`config.mk`:
```
export PLATFORM = asap7
export DESIGN_NAME = uart_tx
export DESIGN_NICKNAME = d
export VERILOG_FILES = /design/src/rtl/uart_pkg.sv /design/src/rtl/uart_baud_gen.sv /design/src/rtl/uart_tx.sv
export SDC_FILE = /design/constraint.sdc
export NUM_CORES = 1
export LEC_CHECK = 0
export BUFFER_PORTS_ARGS = -buffer_cell BUFx2_ASAP7_75t_R
export CORE_AREA = 3 3 9.7 9.9
export CORNER = BC
export DETAILED_ROUTE_END_ITERATION = 10
export DIE_AREA = 0 0 12.7 12.9
export PLACE_DENSITY = 0.83
export SYNTH_ARGS = -nofsm -noshare
export SYNTH_HDL_FRONTEND = slang
export SYNTH_SLANG_ARGS = --single-unit
```
`constraint.sdc`:
```
# times in ps, capacitances in fF
create_clock -name clk_i -period 520 [get_ports clk_i]
set_input_delay 78 -clock clk_i [delete_from_list [all_inputs] [get_ports clk_i]]
set_output_delay 78 -clock clk_i [all_outputs]
set_load 1 [all_outputs]
```
`src/rtl/uart_pkg.sv`:
```
`timescale 1ns/1ps
`default_nettype none
// ============================================================================
// Module      : uart_pkg
// Description : Shared UART types, constants and helpers for uart_tx/uart_rx.
// Revision    : 1.0 - initial release
// ============================================================================
package uart_pkg;

    localparam int UART_DATA_W = 8;

    typedef enum logic [2:0] {
        ST_IDLE   = 3'd0,
        ST_START  = 3'd1,
        ST_DATA   = 3'd2,
        ST_PARITY = 3'd3,
        ST_STOP1  = 3'd4,
        ST_STOP2  = 3'd5
    } uart_state_e;

    // Everything a frame needs, captured at accept time.
    typedef struct packed {
        logic [UART_DATA_W-1:0] data;
        logic                   par_en;
        logic                   par_bit;
        logic                   stop2;
    } tx_frame_t;

    function automatic int calc_div(input int clk_hz, input int baud);
        return clk_hz / baud;
    endfunction

    function automatic tx_frame_t make_frame(
        input logic [UART_DATA_W-1:0] data,
        input logic                   par_en,
        input logic                   par_sel,
        input logic                   stop_bits
    );
        tx_frame_t f;
        f.data    = data;
        f.par_en  = par_en;
        f.par_bit = (^data) ^ ~par_sel;
        f.stop2   = stop_bits;
        return f;
    endfunction

endpackage
`default_nettype wire

```
`src/rtl/uart_baud_gen.sv`:
```
`timescale 1ns/1ps
`default_nettype none
// ============================================================================
// Module      : uart_baud_gen
// Description : Loadable down-counter, one-cycle tick every DIV cycles.
// Revision    : 1.0 - initial release
// ============================================================================
module uart_baud_gen #(
    parameter int DIV = 2
) (
    input  logic clk_i,
    input  logic rst_i,
    input  logic load_i,
    output logic tick_o
);

    localparam int             CNT_W   = (DIV > 1) ? $clog2(DIV) : 1;
    localparam logic [CNT_W-1:0] CNT_MAX = CNT_W'(DIV - 1);

    generate
        if (DIV < 2) begin : g_div_check
            $error("uart_baud_gen: DIV must be at least 2");
        end
    endgenerate

    logic [CNT_W-1:0] cnt_q;
    logic [CNT_W-1:0] cnt_d;

    // A load restarts the period so the first bit of a frame is a full DIV long.
    always_comb begin
        cnt_d = cnt_q - CNT_W'(1);
        if (load_i || (cnt_q == '0)) begin
            cnt_d = CNT_MAX;
        end
    end

    always_ff @(posedge clk_i or posedge rst_i) begin
        if (rst_i) begin
            cnt_q <= '0;
        end else begin
            cnt_q <= cnt_d;
        end
    end

    assign tick_o = (cnt_q == '0);

endmodule
`default_nettype wire

```
`src/rtl/uart_tx.sv`:
```
`timescale 1ns/1ps
`default_nettype none
// ============================================================================
// Module      : uart_tx
// Description : UART transmitter, 8N/E/O with 1 or 2 stop bits.
//               Define UART_TX_HOLD_EN for a one-entry holding register.
// Revision    : 1.0 - initial release
// ============================================================================
module uart_tx
    import uart_pkg::*;
#(
    parameter int p_clk_speed_hz = 50_000_000,
    parameter int p_baud_rate    = 9_600
) (
    input  logic                   clk_i,
    input  logic                   rst_i,
    input  logic                   enable_i,
    input  logic [UART_DATA_W-1:0] data_i,
    input  logic                   valid_i,
    output logic                   ready_o,
    input  logic                   parity_en_i,
    input  logic                   parity_sel_i,
    input  logic                   stop_bits_i,
    output logic                   tx_o,
    output logic                   busy_o,
    output logic                   done_o
);

    localparam int               DIV      = calc_div(p_clk_speed_hz, p_baud_rate);
    localparam int               IDX_W    = $clog2(UART_DATA_W);
    localparam logic [IDX_W-1:0] LAST_IDX = IDX_W'(UART_DATA_W - 1);

    uart_state_e      state_q, state_d;
    logic [IDX_W-1:0] bit_idx_q, bit_idx_d;
    tx_frame_t        frame_q, frame_d;
    logic             tx_q, tx_d;
    logic             done_q, done_d;

    tx_frame_t        in_frame;
    logic             accept;
    logic             tick;
    logic             start_frame;
    logic             frame_end;

`ifdef UART_TX_HOLD_EN
    tx_frame_t        hold_q, hold_d;
    logic             hold_full_q, hold_full_d;

    assign ready_o = enable_i && !rst_i && !hold_full_q;
`else
    assign ready_o = enable_i && !rst_i && (state_q == ST_IDLE);
`endif

    assign accept   = valid_i && ready_o;
    assign in_frame = make_frame(data_i, parity_en_i, parity_sel_i, stop_bits_i);
    assign busy_o   = (state_q != ST_IDLE);
    assign tx_o     = tx_q;
    assign done_o   = done_q;

    uart_baud_gen #(
        .DIV (DIV)
    ) u_baud_gen (
        .clk_i  (clk_i),
        .rst_i  (rst_i),
        .load_i (start_frame),
        .tick_o (tick)
    );

    always_ff @(posedge clk_i or posedge rst_i) begin
        if (rst_i) begin
            state_q   <= ST_IDLE;
            bit_idx_q <= '0;
            frame_q   <= '0;
            tx_q      <= 1'b1;
            done_q    <= 1'b0;
        end else begin
            state_q   <= state_d;
            bit_idx_q <= bit_idx_d;
            frame_q   <= frame_d;
            tx_q      <= tx_d;
            done_q    <= done_d;
        end
    end

`ifdef UART_TX_HOLD_EN
    always_ff @(posedge clk_i or posedge rst_i) begin
        if (rst_i) begin
            hold_q      <= '0;
            hold_full_q <= 1'b0;
        end else begin
            hold_q      <= hold_d;
            hold_full_q <= hold_full_d;
        end
    end
`endif

    always_comb begin
        state_d     = state_q;
        bit_idx_d   = bit_idx_q;
        frame_d     = frame_q;
        start_frame = 1'b0;
        frame_end   = 1'b0;
`ifdef UART_TX_HOLD_EN
        hold_d      = hold_q;
        hold_full_d = hold_full_q;
`endif
        unique case (state_q)
            ST_IDLE: begin
                if (accept) begin
                    frame_d     = in_frame;
                    state_d     = ST_START;
                    start_frame = 1'b1;
                end
            end
            ST_START: begin
                if (tick) begin
                    state_d   = ST_DATA;
                    bit_idx_d = '0;
                end
            end
            ST_DATA: begin
                if (tick) begin
                    if (bit_idx_q == LAST_IDX) begin
                        state_d = frame_q.par_en ? ST_PARITY : ST_STOP1;
                    end else begin
                        bit_idx_d = bit_idx_q + IDX_W'(1);
                    end
                end
            end
            ST_PARITY: begin
                if (tick) begin
                    state_d = ST_STOP1;
                end
            end
            ST_STOP1: begin
                if (tick) begin
                    if (frame_q.stop2) begin
                        state_d = ST_STOP2;
                    end else begin
                        state_d   = ST_IDLE;
                        frame_end = 1'b1;
                    end
                end
            end
            ST_STOP2: begin
                if (tick) begin
                    state_d   = ST_IDLE;
                    frame_end = 1'b1;
                end
            end
            default: begin
                state_d = ST_IDLE;
            end
        endcase
`ifdef UART_TX_HOLD_EN
        // Chain straight into the next frame so there is no idle gap.
        if (frame_end) begin
            if (hold_full_q) begin
                frame_d     = hold_q;
                state_d     = ST_START;
                start_frame = 1'b1;
                hold_full_d = 1'b0;
            end else if (accept) begin
                frame_d     = in_frame;
                state_d     = ST_START;
                start_frame = 1'b1;
            end
        end
        if (accept && (state_q != ST_IDLE) && !(frame_end && !hold_full_q)) begin
            hold_d      = in_frame;
            hold_full_d = 1'b1;
        end
`endif
    end

    // Line level is registered from the next state so tx_o is glitch-free.
    always_comb begin
        tx_d   = 1'b1;
        done_d = frame_end;
        unique case (state_d)
            ST_START:  tx_d = 1'b0;
            ST_DATA:   tx_d = frame_d.data[bit_idx_d];
            ST_PARITY: tx_d = frame_d.par_bit;
            default:   tx_d = 1'b1;
        endcase
    end

endmodule
`default_nettype wire

```
# --- Word-level counts from Yosys, hierarchy flattened ---
# Cells that the tools add are included.
# Widths: inputs -> output; s select.
word_totals:
  ff_bits: 32
  in_bits: 15
  out_inout_bits: 4
  elab_cells: 59
op_classes:
  n_addsub: 2
  order_cmp: 1
  eq_ne: 9
  muxes: 26
  bitwise: 2
  reduce_logical: 10
ops:
  columns: ["cell", "count"]
  rows:
  - ["$mux 3", 12]
  - ["$mux 11", 2]
  - ["$pmux 3 s6", 1]
  - ["$logic_not 13->1", 1]
  - ["$mux 13", 1]
  - ["$sub 13x1->13 const B", 1]
  - ["$eq 3x2->1 const B", 4]
  - ["$eq 3x3->1 const B", 3]
  - ["$reduce_xor 8->1", 1]
  - ["$eq 3x1->1 const B", 2]
  - ["$mux 1", 6]
  - ["$pmux 3 s2", 1]
  - ["$lt 3x4->1 const B", 1]
  - ["$add 3x1->3 const B", 1]
  - ["$bmux 1 s3", 1]
  - ["$logic_and 1x1->1", 3]
  - ["$logic_not 3->1", 1]
  - ["$pmux 1 s3", 1]
  - ["$reduce_bool 3->1", 1]
  - ["$pmux 1 s2", 1]
  - ["$reduce_and 2->1", 1]
  - ["$logic_not 1->1", 1]
  - ["$logic_or 1x1->1", 1]
  - ["$not 1->1", 1]
  - ["$xor 1x1->1", 1]

# --- Logic depth before layout (Yosys ltp) ---
# Gate-level depths: netlist of run 1.
depth:
  word_depth: 9
  depth_mapped: 9
  mapped_depth_nobuf: 8

# --- Modules after synthesis ---
# A second synthesis of run 1 with hierarchy kept.
unflattened:
  cells_unflattened: 186
  area_unflattened_um2: 28.154
by_module_without_submodules:
  columns: ["mod", "n_inst", "cells_per_inst", "area_each_um2"]
  rows:
  - ["uart_tx", 1, 132, 18.648]
  - ["uart_baud_gen", 1, 54, 9.506]

# --- Worst setup path after synthesis of run 1 ---
# No wires, ideal clock.
synth_path:
  path_type: "input -> register"
  start: "in rst_i"
  end: "reg tx_q, in the netlist tx_o"
  setup_ps: 5.6
  arrival_time_ps: 323.6
  slack_ps: 190.7
  stages: 8
  n_path_buf: 1
  path_cell_list: "INVx1 -> AND4x2 -> BUFx6f -> NOR2x1 -> AO21x1 -> OA211x2 -> OA211x2 -> OR3x2"
synth_rtl:
  columns: ["item", "line", "rtl"]
  rows:
  - ["start, declared", "uart_tx.sv:16", "input logic rst_i,"]
  - ["end signal, assigned", "uart_tx.sv:80", "tx_q <= tx_d;"]
  - ["end, declared", "uart_tx.sv:36", "logic tx_q, tx_d;"]

# --- Worst setup path after layout of run 1 ---
layout_path:
  start: "reg u_baud_gen.cnt_q[0]"
  end: "reg tx_q, in the netlist tx_o"
layout_via:
  elab_chain_len: 6
  elab_cells_between_ends: 16
  cone_classes: "eq/ne (3); mux (12); reduce/logical (1)"
layout_rtl:
  columns: ["item", "line", "rtl"]
  rows:
  - ["start, declared", "uart_baud_gen.sv:26", "logic [CNT_W-1:0] cnt_q;"]
  - ["start signal, assigned", "uart_baud_gen.sv:41", "cnt_q <= cnt_d;"]
  - ["$logic_not 13->1 *", "uart_baud_gen.sv:45", "assign tick_o = (cnt_q == '0);"]
  - ["$mux 3 (on tied branches)", "uart_tx.sv:122, uart_tx.sv:116", null]
  - ["$pmux 3 s2", "uart_tx.sv:107", "unique case (state_q)"]
  - ["$bmux 1 s3", "uart_tx.sv:182", "ST_DATA: tx_d = frame_d.data[bit_idx_d];"]
  - ["$mux 1 (implied by the code)", "uart_tx.sv:182", null]
  - ["$pmux 1 s3 *", "uart_tx.sv:180", "unique case (state_d)"]
  - ["via tx_d", "uart_tx.sv:36", null]
# Mark *: on every way through the listed nets, which the timed path passes. The rest lies on a longest branch. The select of a mux whose other input is x is not followed.
# A chain may end at the register's enable or synchronous reset.

==> summary.md, run 1 <==
| Metric | Value |
|---|---|
| First-pass GRT wire length | `781 um` |
| Overall die height | `12.9 um` |
| Ant. Diodes | `0` |
| DIE AREA | `164 um^2` |
| FF+latch area | `12.1 um^2` |
| DRC viols | `0` |
| Min cycle time layout | `286 ps` |
| Tot GR Track Use | `0.0363` |
| Capturing element type of the critical path | `flop` |
| WL M4 | `81 um` |
| Pwr Density | `4360 nW/um^2` |
| WHS | `45.0 ps` |
| CTS H-tree lvls | `2` |
| Share of the yosys chip area belonging to registers | `0.454` |
| Clock Latency Late Sink | `37 ps` |
| Mapped Area | `26.7 um^2` |
| Post_cts resized | `0` |
| Req. time, crit path | `553 ps` |
| Fin. Hold Viols | `0` |
| Clock Sinks | `32` |
| Critical path class | `reg2reg` |
| Filler Cell Count | `216` |
| Port-buffer cells | `18` |
| Synth-to-layout area growth | `15.5%` |
| Final period util | `0.551` |
| IO Count | `19` |
| Crit path max fanout | `12` |
| DR WL/cell | `1.75 um` |
| Synth cell count leaders | `DFFASRHQNx1 (32), INVx1 (18), AO21x1 (14)` |
| Vias per Instance | `6.75` |
| Share of cells above drive strength 1 | `0.338` |
| Fin. max-slew vios | `0` |
| WL final | `489 um` |
| Die X | `12.7 um` |
| Fraction of registers with async set/reset | `1.00` |
| Vias in the first global route | `1668` |
| Clock skew after layout | `2.85 ps` |
| Std-Cell Core Area | `43.0 um^2` |
| Total grt overflow | `0` |
| CTS root buf | `BUFx2` |
| Hold-fix buffers, CTS | `0` |
| Cells after Synth | `179` |
| Post-Place Worst Slack | `221 ps` |
| Yosys warning total | `1` |
| Status | `finished, final reports clean` |
| Initial DRC count | `68` |
| CTS Buf Count | `5` |
| Final ANT Viol Nets | `0` |
| WL M3 | `228 um` |
| Footprint of the multi-input gates | `13.0 um^2` |
| Post-CTS setup buffers | `0` |
| Worst Setup Start Kind | `flop` |
| Final Wtd Congestion | `0.553` |
| Area contributors post-synth | `DFFASRHQNx1 (45%), XNOR2x2 (7.2%), AO21x1 (4.6%), OA21x2 (3.8%), NAND2x1 (3.6%)` |
| HPWL after DPL | `389 um` |
| Leak | `17.4 nW` |
| Mean post-synth cell area | `0.149 um^2` |
| Clk pin slew, worst setup/hold paths | `21 ps` |
| Synth Register Bits | `32` |
| Most used flip-flop cell after synthesis | `DFFASRHQNx1` |
| VDD IR max | `0.00111 V` |
| Top cell type's share of synthesized area | `0.454` |
| Count leader, synth | `DFFASRHQNx1` |
| Number of detailed-route iterations in the first pass | `4` |
| Setup ws final | `234 ps` |
| Critical path arrival | `319 ps` |
| HP Class | `reg2reg` |
| Max Root-Sink Buffers | `2` |
| Cell Rows | `24` |
| Post-synthesis cell type count | `32` |
| Pin count of the biggest net entering global routing | `39` |
| RSZ-0062 raised after global routing | `false` |
| Initial core utilization | `0.621` |
| MaxCap Viol Count | `0` |
| CTS tree | `built` |
| M2 wire length | `163 um` |
| Nets | `245` |
| Least-Margin Pin Slew | `91.1 ps` |
| Total number of vias | `1883` |
| Setup Viol. Count Final | `0` |
| Fmax | `3490 MHz` |
| Cell taking the most area after synthesis | `DFFASRHQNx1` |
| Slew headroom | `0.715` |
| Setup_tns | `0 ps` |
final timing paths:
kind / to / cells after the start / slack [ps] / startpoint
max in group asynchronous: tx_o$_DFF_PP1_ / 3 / 407 / rst_i
worst min register to register: u_baud_gen.cnt_q[12]$_DFF_PP0_ / 2 / 45 / u_baud_gen.cnt_q[12]$_DFF_PP0_
worst min-delay path: u_baud_gen.cnt_q[12]$_DFF_PP0_ / 2 / 45 / u_baud_gen.cnt_q[12]$_DFF_PP0_
worst max-delay path: tx_o$_DFF_PP1_ / 7 / 234 / u_baud_gen.cnt_q[0]$_DFF_PP0_
worst max register to register: tx_o$_DFF_PP1_ / 7 / 234 / u_baud_gen.cnt_q[0]$_DFF_PP0_
min in group asynchronous: frame_q[3]$_DFF_PP0_ / 3 / 66 / rst_i
layout make-up:
cell class	count	area share
clock buffer	8	0.0222
sequential	32	0.393
multi-input combinational	121	0.420
timing repair buffer	19	0.0453
tap	48	0.0453
inverter	19	0.0288
tie	32	0.0453
registers in the layout, indices dropped and copies added (netlist names):
register          flops
tx_o                  1
bit_idx_q             3
frame_q              11
state_q               3
u_baud_gen.cnt_q     13
done_o                1
layout by cell type, fill, tap and decap left out, drive strengths merged:
cell	netlist	final
AND2	7	7
AND3	10	10
AND4	5	5
AND5	5	5
AO21	18	18
AO32	1	1
AOI21	3	3
BUF	6	27
DFFASRHQN	32	32
INV	19	19
NAND2	11	11
NAND3	1	1
NOR2	6	6
NOR3	1	1
OA21	10	10
OA211	8	8
OAI21	5	5
OR2	2	2
OR3	9	9
OR4	3	3
OR5	1	1
TIEHI	1	32
XNOR2	12	12
XOR2	3	3
report_power, final:
group	internal [mW]	switching (mW)	total [mW]
combinational	0.00860	0.00813	0.0167
sequential	0.0620	0.000192	0.0622
clock	0.0264	0.0292	0.0556
stage by stage:
step / cell area (um^2) / total power [mW] / cells / utilization
after floorplan: 28.1 / 0.0765 / 210 / -
after global placement: 30.2 / 0.0806 / 271 / 0.702
after detailed placement: 30.2 / 0.0809 / 271 / 0.702
after CTS: 30.9 / 0.135 / 279 / 0.717
after global routing: 30.9 / 0.138 / 279 / 0.717
final: 30.9 / 0.135 / 279 / 0.717
worst max-delay path: stages (launching register included):
cell and delay, ps:
DFFASRHQNx1 54, AND4x1 49, NAND3x1 44, OR5x1 38, OA211x2 28, AND3x1 15
OA211x2 27, OR3x2 24
routing by layer:
layer  part of all wire  GRT usage  vias up
M6                    0          0        0
M5                0.033     0.0136        0
M1                    -          -      690
M3                 0.47     0.0684      146
M2                 0.33     0.0712     1036
M7                    0          0        -
M4                 0.17     0.0249       11
kinds of logic after synthesis:
| kind of cell | share of synthesized area |
|---|---|
| AOI/OAI and AO/OA | 0.173 |
| xor gates and xnor gates | 0.0900 |
| other | 0.00164 |
| buffers and inverters | 0.0589 |
| DFF | 0.454 |
| and+or+nand+nor | 0.222 |
(Power assumes the default switching activity.)
==> run 2: changes to the inputs <==
CORE_AREA = 3 3 9.9 10.1   (was 3 3 9.7 9.9)
DIE_AREA = 0 0 12.9 13.1   (was 0 0 12.7 12.9)
PLACE_DENSITY = 0.79   (was 0.83)
clock period = 270 ps   (was 520 ps; I/O delays follow)
==> run 2 against run 1 <==
Clock power grew 110%; largest power group unchanged; critical path type unchanged; final area grew 2.6%; sequential share of layout area shrank 0.99 points; die area grew 3.1%; first-iteration DRC count shrank 4.4%.
==> summary.md, run 2 (synthesized netlist as in run 1, its figures left out) <==
| Metric | Value |
|---|---|
| Number of flip-flops in the largest register | `13` |
| NetSw | `78.6 uW` |
| Min cycle time layout | `243 ps` |
| Clock Sinks | `32` |
| Clock skew after layout | `3.39 ps` |
| Max Root-Sink Buffers | `2` |
| Status | `finished, final reports clean` |
| Critical path class | `reg2reg` |
| WL final | `488 um` |
| Final Wtd Congestion | `0.540` |
| Port-buffer cells | `18` |
| Post-route insts no fill | `288` |
| IO Count | `19` |
| DP Area | `30.9 um^2` |
| Vias per Instance | `6.45` |
| CTS root buf | `BUFx2` |
| Std-Cell Core Area | `46.3 um^2` |
| Setup Viol. Count Final | `0` |
| Pin count of the biggest net entering global routing | `38` |
| First-pass GRT wire length | `779 um` |
| Synth-to-layout area growth | `18.5%` |
| Worst Setup Start Kind | `flop` |
| Hold-fix buffers, CTS | `0` |
| Crit path max fanout | `10` |
| Biggest regs | `u_baud_gen.cnt_q x13, frame_q x11` |
| Pint | `193 uW` |
| Ant. Diodes | `0` |
| Total number of vias | `1858` |
| Initial core utilization | `0.577` |
| HPWL after DPL | `377 um` |
| Total power draw | `271 uW` |
| Cell Rows | `25` |
| CTS tree | `built` |
| Switching share of power | `0.290` |
| CTS H-tree lvls | `2` |
| Overall die height | `13.1 um` |
| Tot GR Track Use | `0.0358` |
| HP Class | `in2reg` |
| Total grt overflow | `0` |
| Fin. Hold Viols | `0` |
| Setup ws final | `26.8 ps` |
| Leak | `18.5 nW` |
| Comb pwr share | `0.121` |
| Clock Latency Late Sink | `38 ps` |
| Post-CTS setup buffers | `0` |
| Setup_tns | `0 ps` |
| Slew headroom | `0.836` |
| Clk pin slew, worst setup/hold paths | `23 ps` |
| Req. time, crit path | `304 ps` |
| Filler Cell Count | `257` |
| Vias in the first global route | `1666` |
| Final ANT Viol Nets | `0` |
| Final design utilization | `0.684` |
| Critical path arrival | `277 ps` |
| DIE AREA | `169 um^2` |
| Post-Place Worst Slack | `33.4 ps` |
| VDD IR max | `0.00216 V` |
| Number of detailed-route iterations in the first pass | `2` |
| Share of cells above drive strength 1 | `0.361` |
| WHS | `15.4 ps` |
| Pwr Density | `8560 nW/um^2` |
| Capturing element type of the critical path | `flop` |
| Die X | `12.9 um` |
| DR WL/cell | `1.69 um` |
| Final Cell Area | `31.7 um^2` |
| Final period util | `0.901` |
| Top reg by flops | `u_baud_gen.cnt_q` |
| Most frequent cells in the layout | `DFFASRHQNx1 (32), TIEHIx1 (32), BUFx2 (24), INVx1 (17), AO21x1 (14)` |
| MaxCap Viol Count | `0` |
| Nets | `252` |
| Post_cts resized | `0` |
| Initial DRC count | `65` |
| Least-Margin Pin Slew | `52.6 ps` |
| Sequential share of power | `0.441` |
| RSZ-0062 raised after global routing | `false` |
| DRC viols | `0` |
| Clock power frac | `0.438` |
| Placed insts | `280` |
| Fmax | `4110 MHz` |
| Fin. max-slew vios | `0` |
| CTS Buf Count | `5` |
run 2: critical path, stage by stage, from the launching register on:
cell         delay [ps]
DFFASRHQNx1          53
AND5x1               37
AND3x1               40
NAND2x1              20
AO21x1               18
OA211x2              24
OA211x2              22
OR3x2                24
run 2: routing by layer:
layer / vias up / share of wire / track usage / wire [um]
M1: 704 / - / - / -
M7: - / 0 / 0 / 0
M6: 0 / 0 / 0 / 0
M4: 17 / 0.11 / 0.0179 / 54
M3: 112 / 0.46 / 0.0651 / 223
M2: 1025 / 0.36 / 0.0751 / 178
M5: 0 / 0.064 / 0.0178 / 31
run 2: cell type report:
class / instances / area [um^2] / area share
inverter: 19 / 0.904 / 0.0285
clock inverter: 1 / 0.0729 / 0.00230
timing repair buffer: 26 / 2.07 / 0.0653
clock buffer: 7 / 0.671 / 0.0212
sequential: 32 / 12.1 / 0.383
tap: 50 / 1.46 / 0.0460
multi-input combinational: 121 / 13.0 / 0.410
tie: 32 / 1.40 / 0.0442
run 2: path summary, 6_finish.rpt:
path | start | end | slack, ps | depth (start not counted)
setup reg to reg | u_baud_gen.cnt_q[8]$_DFF_PP0_ | tx_o$_DFF_PP1_ | 27 | 7
setup / recovery | u_baud_gen.cnt_q[8]$_DFF_PP0_ | tx_o$_DFF_PP1_ | 27 | 7
hold / removal | parity_en_i | frame_q[2]$_DFFE_PP0P_ | 15 | 2
max in group asynchronous | rst_i | tx_o$_DFF_PP1_ | 220 | 3
hold reg to reg | frame_q[1]$_DFF_PP0_ | frame_q[1]$_DFF_PP0_ | 46 | 2
min in group asynchronous | rst_i | frame_q[4]$_DFF_PP0_ | 21 | 3
run 2: power groups by stage:
stage,Sequential (mW),Clock [mW],Combinational (mW)
after CTS,0.120,0.120,0.0326
after global routing,0.120,0.126,0.0343
after floorplan,0.124,0,0.0236
after detailed placement,0.124,0,0.0325
final,0.120,0.119,0.0328
after global placement,0.124,0,0.0324
==> run 3: changes to the inputs <==
CORE_AREA = 3 3 9.7 9.9   (was 3 3 9.9 10.1)
DIE_AREA = 0 0 12.7 12.9   (was 0 0 12.9 13.1)
PLACE_DENSITY = 0.83   (was 0.79)
clock period = 300 ps   (was 270 ps; I/O delays follow)
==> run 3 against run 2 <==
Die area decreased by 3.1%; critical path type unchanged; global-route usage increased by 0.054 points; register-to-register slack improved by 5 ps; sequential share of layout area increased by 0.27 points; fmax decreased by 9.2%; largest cell class unchanged; worst setup slack improved by 5.4 ps; largest power group is now the clock network; via count decreased by 0.48%; critical path depth increased by 1.
==> summary.md, run 3 (synthesized netlist as in run 1, its figures left out) <==
| Metric | Value |
|---|---|
| Status | `finished, final reports clean` |
| Pin count of the biggest net entering global routing | `34` |
| Clock Latency Late Sink | `38 ps` |
| Clock Sinks | `32` |
| Hold-fix buffers, CTS | `0` |
| Crit path max fanout | `14` |
| Post-CTS setup buffers | `0` |
| WL final | `497 um` |
| Number of detailed-route iterations in the first pass | `4` |
| Final period util | `0.893` |
| Least-Margin Pin Slew | `72.4 ps` |
| Number of flip-flops in the largest register | `13` |
| Capturing element type of the critical path | `flop` |
| Synth-to-layout area growth | `17.7%` |
| Most frequent cells in the layout | `DFFASRHQNx1 (32), TIEHIx1 (32), BUFx2 (23), INVx1 (18), AO21x1 (14)` |
| Total number of vias | `1849` |
| Req. time, crit path | `334 ps` |
| Final ANT Viol Nets | `0` |
| Slew headroom | `0.774` |
| Setup Viol. Count Final | `0` |
| Setup_tns | `0 ps` |
| Switching share of power | `0.252` |
| HP Class | `in2reg` |
| Placed insts | `274` |
| CTS root buf | `BUFx2` |
| First-pass GRT wire length | `783 um` |
| Sequential share of power | `0.395` |
| Share of cells above drive strength 1 | `0.346` |
| Pwr Density | `8680 nW/um^2` |
| Clock power frac | `0.499` |
| Post_cts resized | `0` |
| Final design utilization | `0.731` |
| Clock skew after layout | `2.99 ps` |
| Post-route insts no fill | `282` |
| DIE AREA | `164 um^2` |
| Top reg by flops | `u_baud_gen.cnt_q` |
| Final Wtd Congestion | `0.510` |
| Vias per Instance | `6.56` |
| Leak | `18.2 nW` |
| MaxCap Viol Count | `0` |
| Critical path class | `reg2reg` |
| Cell Rows | `24` |
| Die X | `12.7 um` |
| RSZ-0062 raised after global routing | `false` |
| VDD IR max | `0.00312 V` |
| Biggest regs | `u_baud_gen.cnt_q x13, frame_q x11` |
| Min cycle time layout | `268 ps` |
| Worst Setup Start Kind | `flop` |
| DRC viols | `0` |
| Port-buffer cells | `18` |
| CTS H-tree lvls | `2` |
| CTS Buf Count | `5` |
| Fin. max-slew vios | `0` |
| Total grt overflow | `0` |
| Std-Cell Core Area | `43.0 um^2` |
| Pint | `204 uW` |
| Nets | `248` |
| Overall die height | `12.9 um` |
| HPWL after DPL | `386 um` |
| Critical path arrival | `302 ps` |
| Comb pwr share | `0.106` |
| Initial DRC count | `51` |
| Tot GR Track Use | `0.0363` |
| Fin. Hold Viols | `0` |
| CTS tree | `built` |
| Clk pin slew, worst setup/hold paths | `22 ps` |
| Fmax | `3730 MHz` |
| DR WL/cell | `1.76 um` |
| Vias in the first global route | `1677` |
| Max Root-Sink Buffers | `2` |
| Initial core utilization | `0.621` |
| IO Count | `19` |
| Ant. Diodes | `0` |
| NetSw | `68.7 uW` |
==> run 3: cell type report <==
class,instances,area (um^2)
timing repair buffer,22,1.66
inverter,19,0.889
sequential,32,12.1
fill,224,11.6
clock buffer,8,1.01
multi-input combinational,121,13.0
tap,48,1.40
tie,32,1.40
==> run 3: through the flow <==
step	total power, mW	instance area (um^2)	setup WS (ps)	hold slack, ps
final	0.273	31.5	32.2	20.8
after detailed placement	0.140	30.5	37.8	45.1
after global placement	0.140	30.5	41.5	44.4
after CTS	0.274	31.5	34.6	20.0
after floorplan	0.133	28.1	3.72	43.2
after global routing	0.280	31.5	28.8	18.5
==> run 3: routing by layer <==
| layer | global-route usage | wire, um | up-vias |
|---|---|---|---|
| M7 | 0 | 0 | - |
| M6 | 0 | 0 | 0 |
| M5 | 0.0126 | 16 | 0 |
| M4 | 0.0261 | 81 | 11 |
| M3 | 0.0651 | 234 | 126 |
| M2 | 0.0748 | 164 | 1016 |
| M1 | - | - | 696 |
==> run 3: final timing paths <==
path / startpoint / endpoint / slack, ps / cells past startpoint
min in group asynchronous: rst_i / u_baud_gen.cnt_q[10]$_DFF_PP0_ / 41 / 3
max in group asynchronous: rst_i / tx_o$_DFF_PP1_ / 214 / 3
min: parity_en_i / frame_q[2]$_DFFE_PP0P_ / 21 / 2
min reg2reg: u_baud_gen.cnt_q[12]$_DFF_PP0_ / u_baud_gen.cnt_q[12]$_DFF_PP0_ / 45 / 2
max reg2reg: state_q[2]$_DFF_PP0_ / tx_o$_DFF_PP1_ / 32 / 8
max: state_q[2]$_DFF_PP0_ / tx_o$_DFF_PP1_ / 32 / 8
==> run 3: worst max-delay path, cell delays in order (launching register included) <==
cell and delay (ps):
DFFASRHQNx1 62, AND3x4 30, INVx5 5, OR4x2 49, AO21x2 27, AO21x1 16, OA211x2 25, OA211x2 22
OR3x2 24
==> run 3: power groups by stage <==
stage	Sequential, mW	Clock [mW]	Combinational (mW)
after global placement	0.111	0	0.0284
after floorplan	0.111	0	0.0212
after CTS	0.108	0.138	0.0286
final	0.108	0.136	0.0289
after detailed placement	0.111	0	0.0286
after global routing	0.108	0.142	0.0300
